`config.mk`:
```
export PLATFORM = ihp-sg13g2
export DESIGN_NAME = apb_mst_bridge
export DESIGN_NICKNAME = d
export VERILOG_FILES = /design/src/rtl/apb_mst_bridge.sv
export SDC_FILE = /design/constraint.sdc
export NUM_CORES = 1
export LEC_CHECK = 0
export BUFFER_PORTS_ARGS = -buffer_cell sg13g2_buf_2
export CORE_MARGIN = 20
export CORE_UTILIZATION = 45
export DETAILED_ROUTE_END_ITERATION = 6
export HOLD_SLACK_MARGIN = 0.08
export PLACE_DENSITY = 0.76
export SLEW_MARGIN = 20
export SYNTH_ARGS = -nofsm -noshare
export SYNTH_HDL_FRONTEND = slang
export SYNTH_SLANG_ARGS = --single-unit
```
`constraint.sdc`:
```
create_clock -name PCLK -period 1.01 [get_ports PCLK]
set_input_delay 0.202 -clock PCLK [delete_from_list [all_inputs] [get_ports PCLK]]
set_output_delay 0.202 -clock PCLK [all_outputs]
set_load 0.02 [all_outputs]
```
`src/rtl/apb_mst_bridge.sv`:
```
// APB3 requester: accepts one command at a time on a valid/ready stream, runs a
// SETUP/ACCESS transfer with an optional wait-state timeout, returns the result on a response stream.
module apb_mst_bridge #(
  parameter int ADDR_W  = 8,
  parameter int DATA_W  = 32,
  parameter int TIMEOUT = 16
) (
  input  logic              PCLK,
  input  logic              PRESETn,
  input  logic              cmd_valid,
  output logic              cmd_ready,
  input  logic              cmd_write,
  input  logic [ADDR_W-1:0] cmd_addr,
  input  logic [DATA_W-1:0] cmd_wdata,
  output logic              rsp_valid,
  input  logic              rsp_ready,
  output logic [DATA_W-1:0] rsp_rdata,
  output logic              rsp_err,
  output logic              PSEL,
  output logic              PENABLE,
  output logic              PWRITE,
  output logic [ADDR_W-1:0] PADDR,
  output logic [DATA_W-1:0] PWDATA,
  input  logic [DATA_W-1:0] PRDATA,
  input  logic              PREADY,
  input  logic              PSLVERR,
  output logic [1:0]        dbg_state
);

  typedef enum logic [1:0] {
    IDLE   = 2'd0,
    SETUP  = 2'd1,
    ACCESS = 2'd2
  } state_t;

  // A zero-length counter is not legal, so TIMEOUT=0 keeps a single idle bit.
  localparam int CNT_W    = (TIMEOUT > 0) ? $clog2(TIMEOUT + 1) : 1;
  localparam int TMO_LAST = (TIMEOUT > 0) ? TIMEOUT - 1 : 0;

  state_t           state, state_d;
  logic [CNT_W-1:0] wait_cnt;
  logic             accept;
  logic             done_ok;
  logic             done_tmo;

  // Both streams: a beat transfers on a rising PCLK edge where valid && ready;
  // valid and its payload hold until that edge, ready never depends on valid.
  assign cmd_ready = (state == IDLE) && (!rsp_valid || rsp_ready);
  assign accept    = cmd_valid && cmd_ready;
  assign PSEL      = (state != IDLE);
  assign PENABLE   = (state == ACCESS);
  assign dbg_state = state;

  always_comb begin
    state_d  = state;
    done_ok  = 1'b0;
    done_tmo = 1'b0;
    case (state)
      IDLE: begin
        if (accept) state_d = SETUP;
      end
      SETUP: begin
        state_d = ACCESS;
      end
      ACCESS: begin
        if (PREADY) begin
          done_ok = 1'b1;
          state_d = IDLE;
        end else if ((TIMEOUT != 0) && (wait_cnt == CNT_W'(TMO_LAST))) begin
          done_tmo = 1'b1;
          state_d  = IDLE;
        end
      end
      default: state_d = IDLE;
    endcase
  end

  always_ff @(posedge PCLK or negedge PRESETn) begin
    if (!PRESETn) state <= IDLE;
    else          state <= state_d;
  end

  always_ff @(posedge PCLK or negedge PRESETn) begin
    if (!PRESETn) begin
      PWRITE    <= 1'b0;
      PADDR     <= '0;
      PWDATA    <= '0;
      wait_cnt  <= '0;
      rsp_valid <= 1'b0;
      rsp_rdata <= '0;
      rsp_err   <= 1'b0;
    end else begin
      if (accept) begin
        PWRITE <= cmd_write;
        PADDR  <= cmd_addr;
        PWDATA <= cmd_wdata;
      end

      // Cleared outside ACCESS so every transfer starts its wait count at zero.
      if (state != ACCESS)
        wait_cnt <= '0;
      else if ((TIMEOUT != 0) && !PREADY && (wait_cnt != '1))
        wait_cnt <= wait_cnt + 1'b1;

      if (done_ok) begin
        rsp_valid <= 1'b1;
        rsp_rdata <= (PWRITE || PSLVERR) ? '0 : PRDATA;
        rsp_err   <= PSLVERR;
      end else if (done_tmo) begin
        rsp_valid <= 1'b1;
        rsp_rdata <= '0;
        rsp_err   <= 1'b1;
      end else if (rsp_valid && rsp_ready) begin
        rsp_valid <= 1'b0;
      end
    end
  end

endmodule

```
# Yosys cells after proc, flatten, opt, wreduce, memory -nomap -nowiden
# Cells that the tools add are included.
# Widths: inputs -> output; s select.
# word_totals
reg_bits,82
# op_classes
add_sub_neg,1
muxes,19
n_eq_ne,7
reduce_logical,14
# ops
operator,count
$mux 32,3
$mux 1,10
$mux 5,2
$mux 2,3
$pmux 2 s3,1
$reduce_bool 2->1,3
$add 5x1->5 const B,1
$eq 5x4->1 const B,1
$ne 5x5->1 const B,1
$logic_and 1x1->1,4
$ne 2x2->1 const B,2
$ne 3x1->1 const B,1
$reduce_bool 3->1,1
$eq 2x1->1 const B,1
$eq 2x2->1 const B,1
$logic_not 1->1,2
$logic_not 2->1,1
$logic_or 1x1->1,2
$reduce_and 2->1,1

# Longest topological paths before layout
# Gate-level depths: netlist of run 1.
# logic_depth
ltp_word,6
depth_mapped,6
depth_no_buf,4

# Least setup slack after synthesis of run 1
# No wires, ideal clock.
# synth_path
kind,register to register
start,"reg state[1], in the netlist dbg_state[1]"
end,reg PWRITE
setup_ns,0.119
required_time_ns,0.891
stages_incl_launch_ff,6
t_arrival_ns,0.900
setup_slack_ns,-0.009
cell_sequence,dfrbpq_1 -> or2_1 -> or3_1 -> buf_4 -> buf_8 -> mux2_1
# synth_between
elab_chain_len,3
# synth_rtl
element,line_no,text
start: declaration,40,"state_t state, state_d;"
start signal: assignment,80,else state <= state_d;
$logic_not 2->1,48,assign cmd_ready = (state == IDLE) && (!rsp_valid || rsp_ready);
$logic_and 1x1->1,48,
$logic_and 1x1->1,49,assign accept = cmd_valid && cmd_ready;
end signal: assignment,94,PWRITE <= cmd_write;
end: declaration,21,"output logic PWRITE,"
# No other way between the ends.
# A chain may end at the register's enable or synchronous reset.

# Worst setup path after layout of run 1
# layout_path
start,reg rsp_valid
end,out cmd_ready
# layout_between
elab_chain_len,3
# layout_rtl
element,line_no,text
start: declaration,15,"output logic rsp_valid,"
start signal: assignment,89,rsp_valid <= 1'b0;
start signal: assignment,106,rsp_valid <= 1'b1;
start signal: assignment,110,rsp_valid <= 1'b1;
$logic_not 1->1,48,
$logic_or 1x1->1,48,
$logic_and 1x1->1,48,
end: declaration,11,"output logic cmd_ready,"
# No other way between the ends.

==> results of run 1 <==
report_power, final:
part,switching (W),internal (W)
Clock,0.000868,0.00123
Combinational,0.00258,0.00273
Sequential,0.000525,0.00652
Total,0.00397,0.0105
area by class of cell:
class	instances	area (um2)	share of cell area (%)
sequential	82	4020	38.9
timing repair buffer	315	3810	36.9
multi-input combinational	173	1990	19.3
clock buffer	17	392	3.80
clock inverter	14	76.2	0.738
inverter	6	34.5	0.334
cells in the final DEF (no fill, tap or decap), types with 5 or more instances in the layout:
master           n
buf_1           36
mux2_1          42
o21ai_1         36
nand4_1         32
dfrbpq_1        80
buf_2          176
dlygate4sd3_1   73
nand2_1         33
buf_4            5
inv_1           19
buf_8           38
critical path: stages (launching register included):
cell	delay, ns
dfrbpq_1	0.18
nor2b_2	0.09
buf_2	0.08
nor2_2	0.08
buf_8	0.10
metal layers:
layer,global-route usage [%],share of wire (%),vias to the layer above
Metal5,0,0,-
Metal2,25.1,58,1594
Metal3,12.1,37,127
Metal1,-,-,1723
Metal4,0.250,4.7,0
state kept, by name (all words and copies together) (netlist names):
register / flops
rsp_rdata: 32
rsp_err: 1
dbg_state: 2
PWDATA: 32
rsp_valid: 1
PWRITE: 1
PADDR: 8
wait_cnt: 5
worst paths after layout:
check | slack [ns] | endpoint | startpoint | depth (start not counted)
min in group asynchronous | 0.22 | wait_cnt[4]$_DFFE_PN0P_ | PRESETn | 2
hold reg to reg | 0.29 | rsp_rdata[21]$_DFFE_PN0P_ | rsp_rdata[21]$_DFFE_PN0P_ | 2
setup reg to reg | 0 | rsp_rdata[24]$_DFFE_PN0P_ | dbg_state[1]$_DFFE_PN0P_ | 7
max in group asynchronous | 0.55 | rsp_rdata[24]$_DFFE_PN0P_ | PRESETn | 3
hold / removal | 0.17 | wait_cnt[0]$_DFFE_PN0P_ | PREADY | 4
setup / recovery | -0.05 | cmd_ready | rsp_valid$_DFFE_PN0P_ | 4
synthesized netlist by cell type:
cell type / n
nand2b_2: 1
a22oi_1: 1
nor3_1: 1
and2_1: 2
nor2_1: 2
nand2_1: 33
buf_4: 1
or2_2: 1
and4_1: 1
or2_1: 1
nand3b_1: 2
a21oi_1: 4
buf_2: 1
o21ai_1: 36
or3_2: 1
mux2_1: 42
nand4_1: 32
a21o_1: 1
nand3_1: 2
nand2b_1: 3
nor3_2: 1
buf_8: 9
buf_1: 12
dfrbpq_1: 82
or3_1: 1
nor2b_1: 5
inv_1: 6
logic make-up after synthesis:
family	after synthesis
buffers and inverters	29
muxes	42
AOI/OAI and AO/OA	42
DFF	82
and+or+nand+nor	89
what timing repair did:
item,in CTS,in global routing
gates cloned,0,0
gates resized for setup,12,24
setup buffers,7,15
pin swaps,2,5
hold buffers,72,1
hold endpoints to repair,72,1
endpoints found under the setup margin,26,52
stage by stage:
stage	cells	cell area, um2
6_report	607	10300
5_1_grt	607	10300
4_1_cts	591	9970
3_5_place_dp	481	8200
3_3_place_gp	481	8200
2_1_floorplan	284	6360
==> metrics.cfg, run 1 <==
[status]
status = finished, violations left
failed_checks = fanout limit, setup timing

[cts]
clock_sinks = 82
cts_tree = done
cts_buffer_depth = 2
clk_latency_ns = 0.33
cts_max_level = 4
cts_buffers = 17
clock-root-buffer = buf_4
clkTransAtPathRegs_ns = 0.04

[logic_synthesis]
synth_top_area_cell = dfrbpq_1
synth-xor-area-share_pct = 0
synthCells = 284
synth_area_leaders = dfrbpq_1 (63%), mux2_1 (12%), nand4_1 (5.5%)
synth_comb_area_leader = simple AND/OR/NAND/NOR gates
ys_warn_count = 1
synth-seq-area-share_pct = 63.2
synth_mux_area_share_pct = 12.0
synth.lib_cells_used.distinct = 27
syn_area_um2 = 6360
synth.avg_cell_area_um2 = 22.4
synthSimpleGateAreaFrac_pct = 13.2
synth_nets = 363
synth_compound_area_share_pct = 6.08
post-synth-top-area-fraction_pct = 63.2
yosys_register_bits = 82

[sta]
post-route-period-util_pct = 105
tightest_slew_ns = 0.183
fin_skew_ns = 0.00403
period_minus_slack_ns = 1.06
drv_fanout = 1
setup_slack_ns = -0.0465
slew_viol_final = 0
fmax_ghz = 0.947
finalHoldViolCount = 0
whs_ns = 0.174
fin_setup_tns_ns = -0.0892
rsz0062_at_grt = true
finalSetupViolCount = 2
slew_headroom_pct = 92.7

[grt]
antenna_found_initial = 0
grt_max_degree = 17
grt_pass1_wl_um = 25400
track_usage_pct = 8.94
grt_pass1_vias = 3504
overflow = 0

[finish]
nets = 674
fillerInstances = 494
syn_to_final_growth_pct = 62.4
drive_gt1_share_pct = 38.2
diodes = 0
utilization_pct = 76.8

[critical_path]
path_max_fanout = 2
worstPathArrival_ns = 0.85
critPathLaunchType = flip-flop
crit_required_ns = 0.81
worst-setup-path-type = flip-flop to output pin
crit_path_end_kind = output pin

[place]
port_buffers = 158
post-place-ws_ns = -0.0105
finalWeightedCongestion = 0.576
hpwl_um = 12400

[power_and_ir_drop]
peakVddDrop_v = 0.0316
p_per_area_nw_per_um2 = 1400
leakage_nw = 312
report.power.total_w = 0.0145

[route]
postRouteAntennaNets = 0
metal4_length_um = 810
drt_first_pass_iters = 4
viasPerCell = 5.67
vias = 3444
drc = 0
wl_per_cell_um = 28.6
wl_metal3_um = 6470
drt-metal2-wl_um = 10100
initialDrtViolationCount = 167
wl_um = 17400

[worst_hold_path]
hp-class = input port to flip-flop

[die]
fp.dieArea_um2 = 25200
die_w_um = 159
pin_count = 159
die_y_um = 159
core_area_um2 = 13400
taps = 0
rows = 30
start_util_pct = 47.3

[run]
maxCapViolCount = 0

Note: power is estimated with default switching activity, not from simulation.
==> run 2, diff against run 1 <==
--- a/config.mk
+++ b/config.mk
@@ -11,6 +11,7 @@
 export DETAILED_ROUTE_END_ITERATION = 6
 export HOLD_SLACK_MARGIN = 0.08
 export PLACE_DENSITY = 0.76
+export SKIP_CTS_REPAIR_TIMING = 1
 export SLEW_MARGIN = 20
 export SYNTH_ARGS = -nofsm -noshare
 export SYNTH_HDL_FRONTEND = slang
==> metrics.cfg, run 2 (synthesized netlist as in run 1, its figures left out) <==
[status]
status = finished, violations left
failed_checks = fanout limit, setup timing

[finish]
final_cell_mix = buf_2 (175), dfrbpq_1 (80), dlygate4sd3_1 (73)
diodes = 0
drive_gt1_share_pct = 37.8
layout.cells.non_filler = 606
reg_top3 = PWDATA x32, rsp_rdata x32, PADDR x8
syn_to_final_growth_pct = 61.4
nets = 673
layout_commonest_cell = buf_2

[critical_path]
worst-setup-path-type = flip-flop to flip-flop
path_max_fanout = 4
crit_required_ns = 1.18
r2r-start = dbg_state[1]$_DFFE_PN0P_
reg2regPathDepth = 9
path_cells = buf_8 > nand2b_2 > inv_2 > buf_8 > buf_1 > buf_1 > buf_2 > nand4_1 > o21ai_1
critPathLaunchType = flip-flop
worstPathArrival_ns = 1.24
critPathMaxStageDelay_ns = 0.20
crit_path_end_kind = flip-flop
r2r_slack_ns = -0.06
cp_num_buf_inv = 6
cp_slowest_cell = dfrbpq_2
crit_family = buffers and inverters
r2r_end = rsp_rdata[24]$_DFFE_PN0P_

[route]
vias = 3378
drt-metal2-wl_um = 10300
initialDrtViolationCount = 161
viasPerCell = 5.57
drc = 0
postRouteAntennaNets = 0
wl_per_cell_um = 28.8
wl_um = 17500
highest_layer = Metal4
metal4_length_um = 642
drt_first_pass_iters = 4
wl_metal3_um = 6500

[cts]
clk_latency_ns = 0.32
clock_sinks = 82
cts_buffer_depth = 2
clock-root-buffer = buf_4
cts_max_level = 4
cts_tree = done
cts_buffers = 17
clkTransAtPathRegs_ns = 0.04

[sta]
post-route-period-util_pct = 106
slew_headroom_pct = 92.8
whs_ns = 0.149
fin_skew_ns = 0.00324
rsz0062_at_grt = true
period_minus_slack_ns = 1.07
finalSetupViolCount = 13
tightest_slew_ns = 0.181
fin_setup_tns_ns = -0.191
setup_slack_ns = -0.0603
finalHoldViolCount = 0
slew_viol_final = 0
fmax_ghz = 0.934
drv_fanout = 1

[grt]
grt_max_degree = 17
grt_pass1_wl_um = 22300
antenna_found_initial = 0
grt_pass1_vias = 3095
overflow = 0
track_usage_pct = 7.92

[place]
hpwl_um = 12400
port_buffers = 158
finalWeightedCongestion = 0.576
post-place-ws_ns = -0.0105
placed_cells = 481

[die]
core_area_um2 = 13400
start_util_pct = 47.3
rows = 30
die_w_um = 159
fp.dieArea_um2 = 25200
pin_count = 159
taps = 0
die_y_um = 159

[power_and_ir_drop]
p_comb_share_pct = 36.5
p_sw_w = 0.00396
leakage_nw = 316
p_int_w = 0.0104
power_frac_clock_pct = 14.5
power_frac_seq_pct = 49.0
p_sw_share_pct = 27.5
peakVddDrop_v = 0.0204
p_per_area_nw_per_um2 = 1400

[worst_hold_path]
hold-path-endpoint = rsp_valid$_DFFE_PN0P_
hold_depth = 4
hp-class = input port to flip-flop
hp-start = rsp_ready

[run]
maxCapViolCount = 0

## run 2: changes by cell type in the layout (fill, tap and decap cells not counted)
cell,before,now
buf_1,36,38
buf_4,5,7
buf_8,38,34
buf_2,176,175
## run 2: power by group through the flow
stage	registers, W	logic [W]	clock network [W]
after global placement	0.00703	0.00443	0
after global routing	0.00716	0.00558	0.00227
after detailed placement	0.00707	0.00453	0
after floorplan	0.00784	0.00165	0
final	0.00705	0.00525	0.00209
after CTS	0.00703	0.00455	0.00214
## run 2: layout make-up
| cell class | instances | area, um2 |
|---|---|---|
| Multi-Input combinational cell | 173 | 1990 |
| Timing Repair Buffer | 314 | 3750 |
| Inverter | 6 | 34.5 |
| Clock buffer | 17 | 392 |
| Sequential cell | 82 | 4020 |
| Clock inverter | 14 | 76.2 |
| Fill cell | 481 | 3180 |
## run 2: worst max-delay path by stage
stage,end,startpoint,depth (start not counted)
floorplan,PWRITE$_DFFE_PN0P_,dbg_state[0]$_DFFE_PN0P_,5
global placement,rsp_rdata[31]$_DFFE_PN0P_,PREADY,6
detailed placement,PWDATA[31]$_DFFE_PN0P_,dbg_state[0]$_DFFE_PN0P_,5
CTS,PENABLE,dbg_state[1]$_DFFE_PN0P_,5
global route,rsp_rdata[24]$_DFFE_PN0P_,dbg_state[1]$_DFFE_PN0P_,9
finish,rsp_rdata[24]$_DFFE_PN0P_,dbg_state[1]$_DFFE_PN0P_,9
## run 2: layer usage
metal | global-route usage (%) | up-vias
Metal1 | - | 1717
Metal2 | 21.6 | 1566
Metal3 | 11.3 | 95
Metal4 | 0.125 | 0
Metal5 | 0 | -
## run 2: worst min-delay path, stage by stage
cell and delay [ns]:
buf_2 0.06, nor2b_2 0.03, buf_2 0.07, a21o_1 0.08
## run 2: stage by stage
stage          power, W  area, um2  util [%]
3_5_place_dp     0.0116       8200      61.0
5_1_grt          0.0150      10300      76.4
6_report         0.0144      10300      76.4
3_3_place_gp     0.0115       8200      61.0
2_1_floorplan   0.00949       6360         -
4_1_cts          0.0137       8660      64.4
==> run 3, diff against run 2 <==
--- a/config.mk
+++ b/config.mk
@@ -10,7 +10,7 @@
 export CORE_UTILIZATION = 45
 export DETAILED_ROUTE_END_ITERATION = 6
 export HOLD_SLACK_MARGIN = 0.08
-export PLACE_DENSITY = 0.76
+export PLACE_DENSITY = 0.88
 export SKIP_CTS_REPAIR_TIMING = 1
 export SLEW_MARGIN = 20
 export SYNTH_ARGS = -nofsm -noshare
==> metrics.cfg, run 3 (synthesized netlist as in run 1, its figures left out) <==
[sta]
finalHoldViolCount = 0
period_minus_slack_ns = 1.07
whs_ns = 0.130
slew_headroom_pct = 90.7
rsz0062_at_grt = true
post-route-period-util_pct = 106
fin_setup_tns_ns = -0.150
fin_skew_ns = 0.00654
setup_slack_ns = -0.0556
slew_viol_final = 0
tightest_slew_ns = 0.233
finalSetupViolCount = 3
drv_fanout = 1
fmax_ghz = 0.938

[cts]
cts_buffer_depth = 2
clkTransAtPathRegs_ns = 0.04
cts_tree = done
clock-root-buffer = buf_4
clk_latency_ns = 0.34
clock_sinks = 82
cts_buffers = 17
cts_max_level = 4

[critical_path]
crit_path_end_kind = output pin
worstPathArrival_ns = 0.86
crit_required_ns = 0.81
path_max_fanout = 2
critPathLaunchType = flip-flop
worst-setup-path-type = flip-flop to output pin

[die]
die_y_um = 159
taps = 0
rows = 30
die_w_um = 159
core_area_um2 = 13400
start_util_pct = 47.3
pin_count = 159
fp.dieArea_um2 = 25200

[route]
vias = 3369
drt_first_pass_iters = 4
wl_um = 17900
wl_per_cell_um = 30.7
viasPerCell = 5.77
postRouteAntennaNets = 0
initialDrtViolationCount = 125
drc = 0

[grt]
antenna_found_initial = 0
grt_pass1_wl_um = 22300
track_usage_pct = 7.92
grt_pass1_vias = 3057
grt_max_degree = 17
overflow = 0

[place]
port_buffers = 158
finalWeightedCongestion = 0.575
place_area_um2 = 8150
hpwl_um = 12200

[finish]
final_cell_area_um2 = 9980
multiInputGateArea_um2 = 1990
final_cell_mix = buf_2 (168), dfrbpq_1 (79), dlygate4sd3_1 (73)
reg_top3 = PWDATA x32, rsp_rdata x32, PADDR x8
syn_to_final_growth_pct = 57.0
drive_gt1_share_pct = 38.0
fillerInstances = 503
diodes = 0
register_area_um2 = 4020
layout_commonest_cell = buf_2
nets = 651
utilization_pct = 74.3

[run]
maxCapViolCount = 0

[worst_hold_path]
hp-class = input port to async pin

[status]
status = finished, violations left
failed_checks = fanout limit, setup timing

[power_and_ir_drop]
report.power.total_w = 0.0141
leakage_nw = 327
p_per_area_nw_per_um2 = 1410
peakVddDrop_v = 0.0235

run 3: changes by cell type in the layout (fill, tap and decap cells not counted), sizes merged:
cell  delta
buf     -22
run 3: final timing paths:
path / from / end / slack, ns / cells past startpoint
max in group asynchronous: PRESETn / PWDATA[10]$_DFFE_PN0P_ / 0.58 / 2
setup / recovery: rsp_valid$_DFFE_PN0P_ / cmd_ready / -0.06 / 4
hold / removal: PRESETn / PWDATA[29]$_DFFE_PN0P_ / 0.13 / 1
min in group PCLK: PSLVERR / rsp_rdata[16]$_DFFE_PN0P_ / 0.16 / 5
setup reg to reg: dbg_state[1]$_DFFE_PN0P_ / PWDATA[1]$_DFFE_PN0P_ / 0.01 / 5
hold reg to reg: rsp_rdata[16]$_DFFE_PN0P_ / rsp_rdata[16]$_DFFE_PN0P_ / 0.30 / 2
run 3: cell type report:
cell class	instances	area share [%]
sequential	82	40.3
clock inverter	14	0.763
clock buffer	17	3.93
timing repair buffer	292	34.7
multi-input combinational	173	20.0
inverter	6	0.345
run 3: metrics by stage:
| step | setup slack [ns] | std cells |
|---|---|---|
| floorplan | 0.00169 | 284 |
| global placement | 0.0249 | 474 |
| detailed placement | -0.00878 | 474 |
| CTS | -0.217 | 505 |
| global route | -0.104 | 584 |
| finish | -0.0556 | 584 |
run 3: power by group:
group          switching [W]  internal (W)
clock network       0.000888       0.00124
registers           0.000560       0.00652
logic                0.00251       0.00234
run 3: critical path: stages (launching register included):
cell and delay (ns):
dfrbpq_2 0.19, nor2b_2 0.08, buf_2 0.08, nor2_2 0.08, buf_8 0.09
run 3: routing by layer:
layer   track usage, %  up-vias  wire (um)
Metal1               -     1669          -
Metal2            21.1     1606      10500
Metal3            11.7       92       6820
Metal4               0        2        623
Metal5               0        -          6
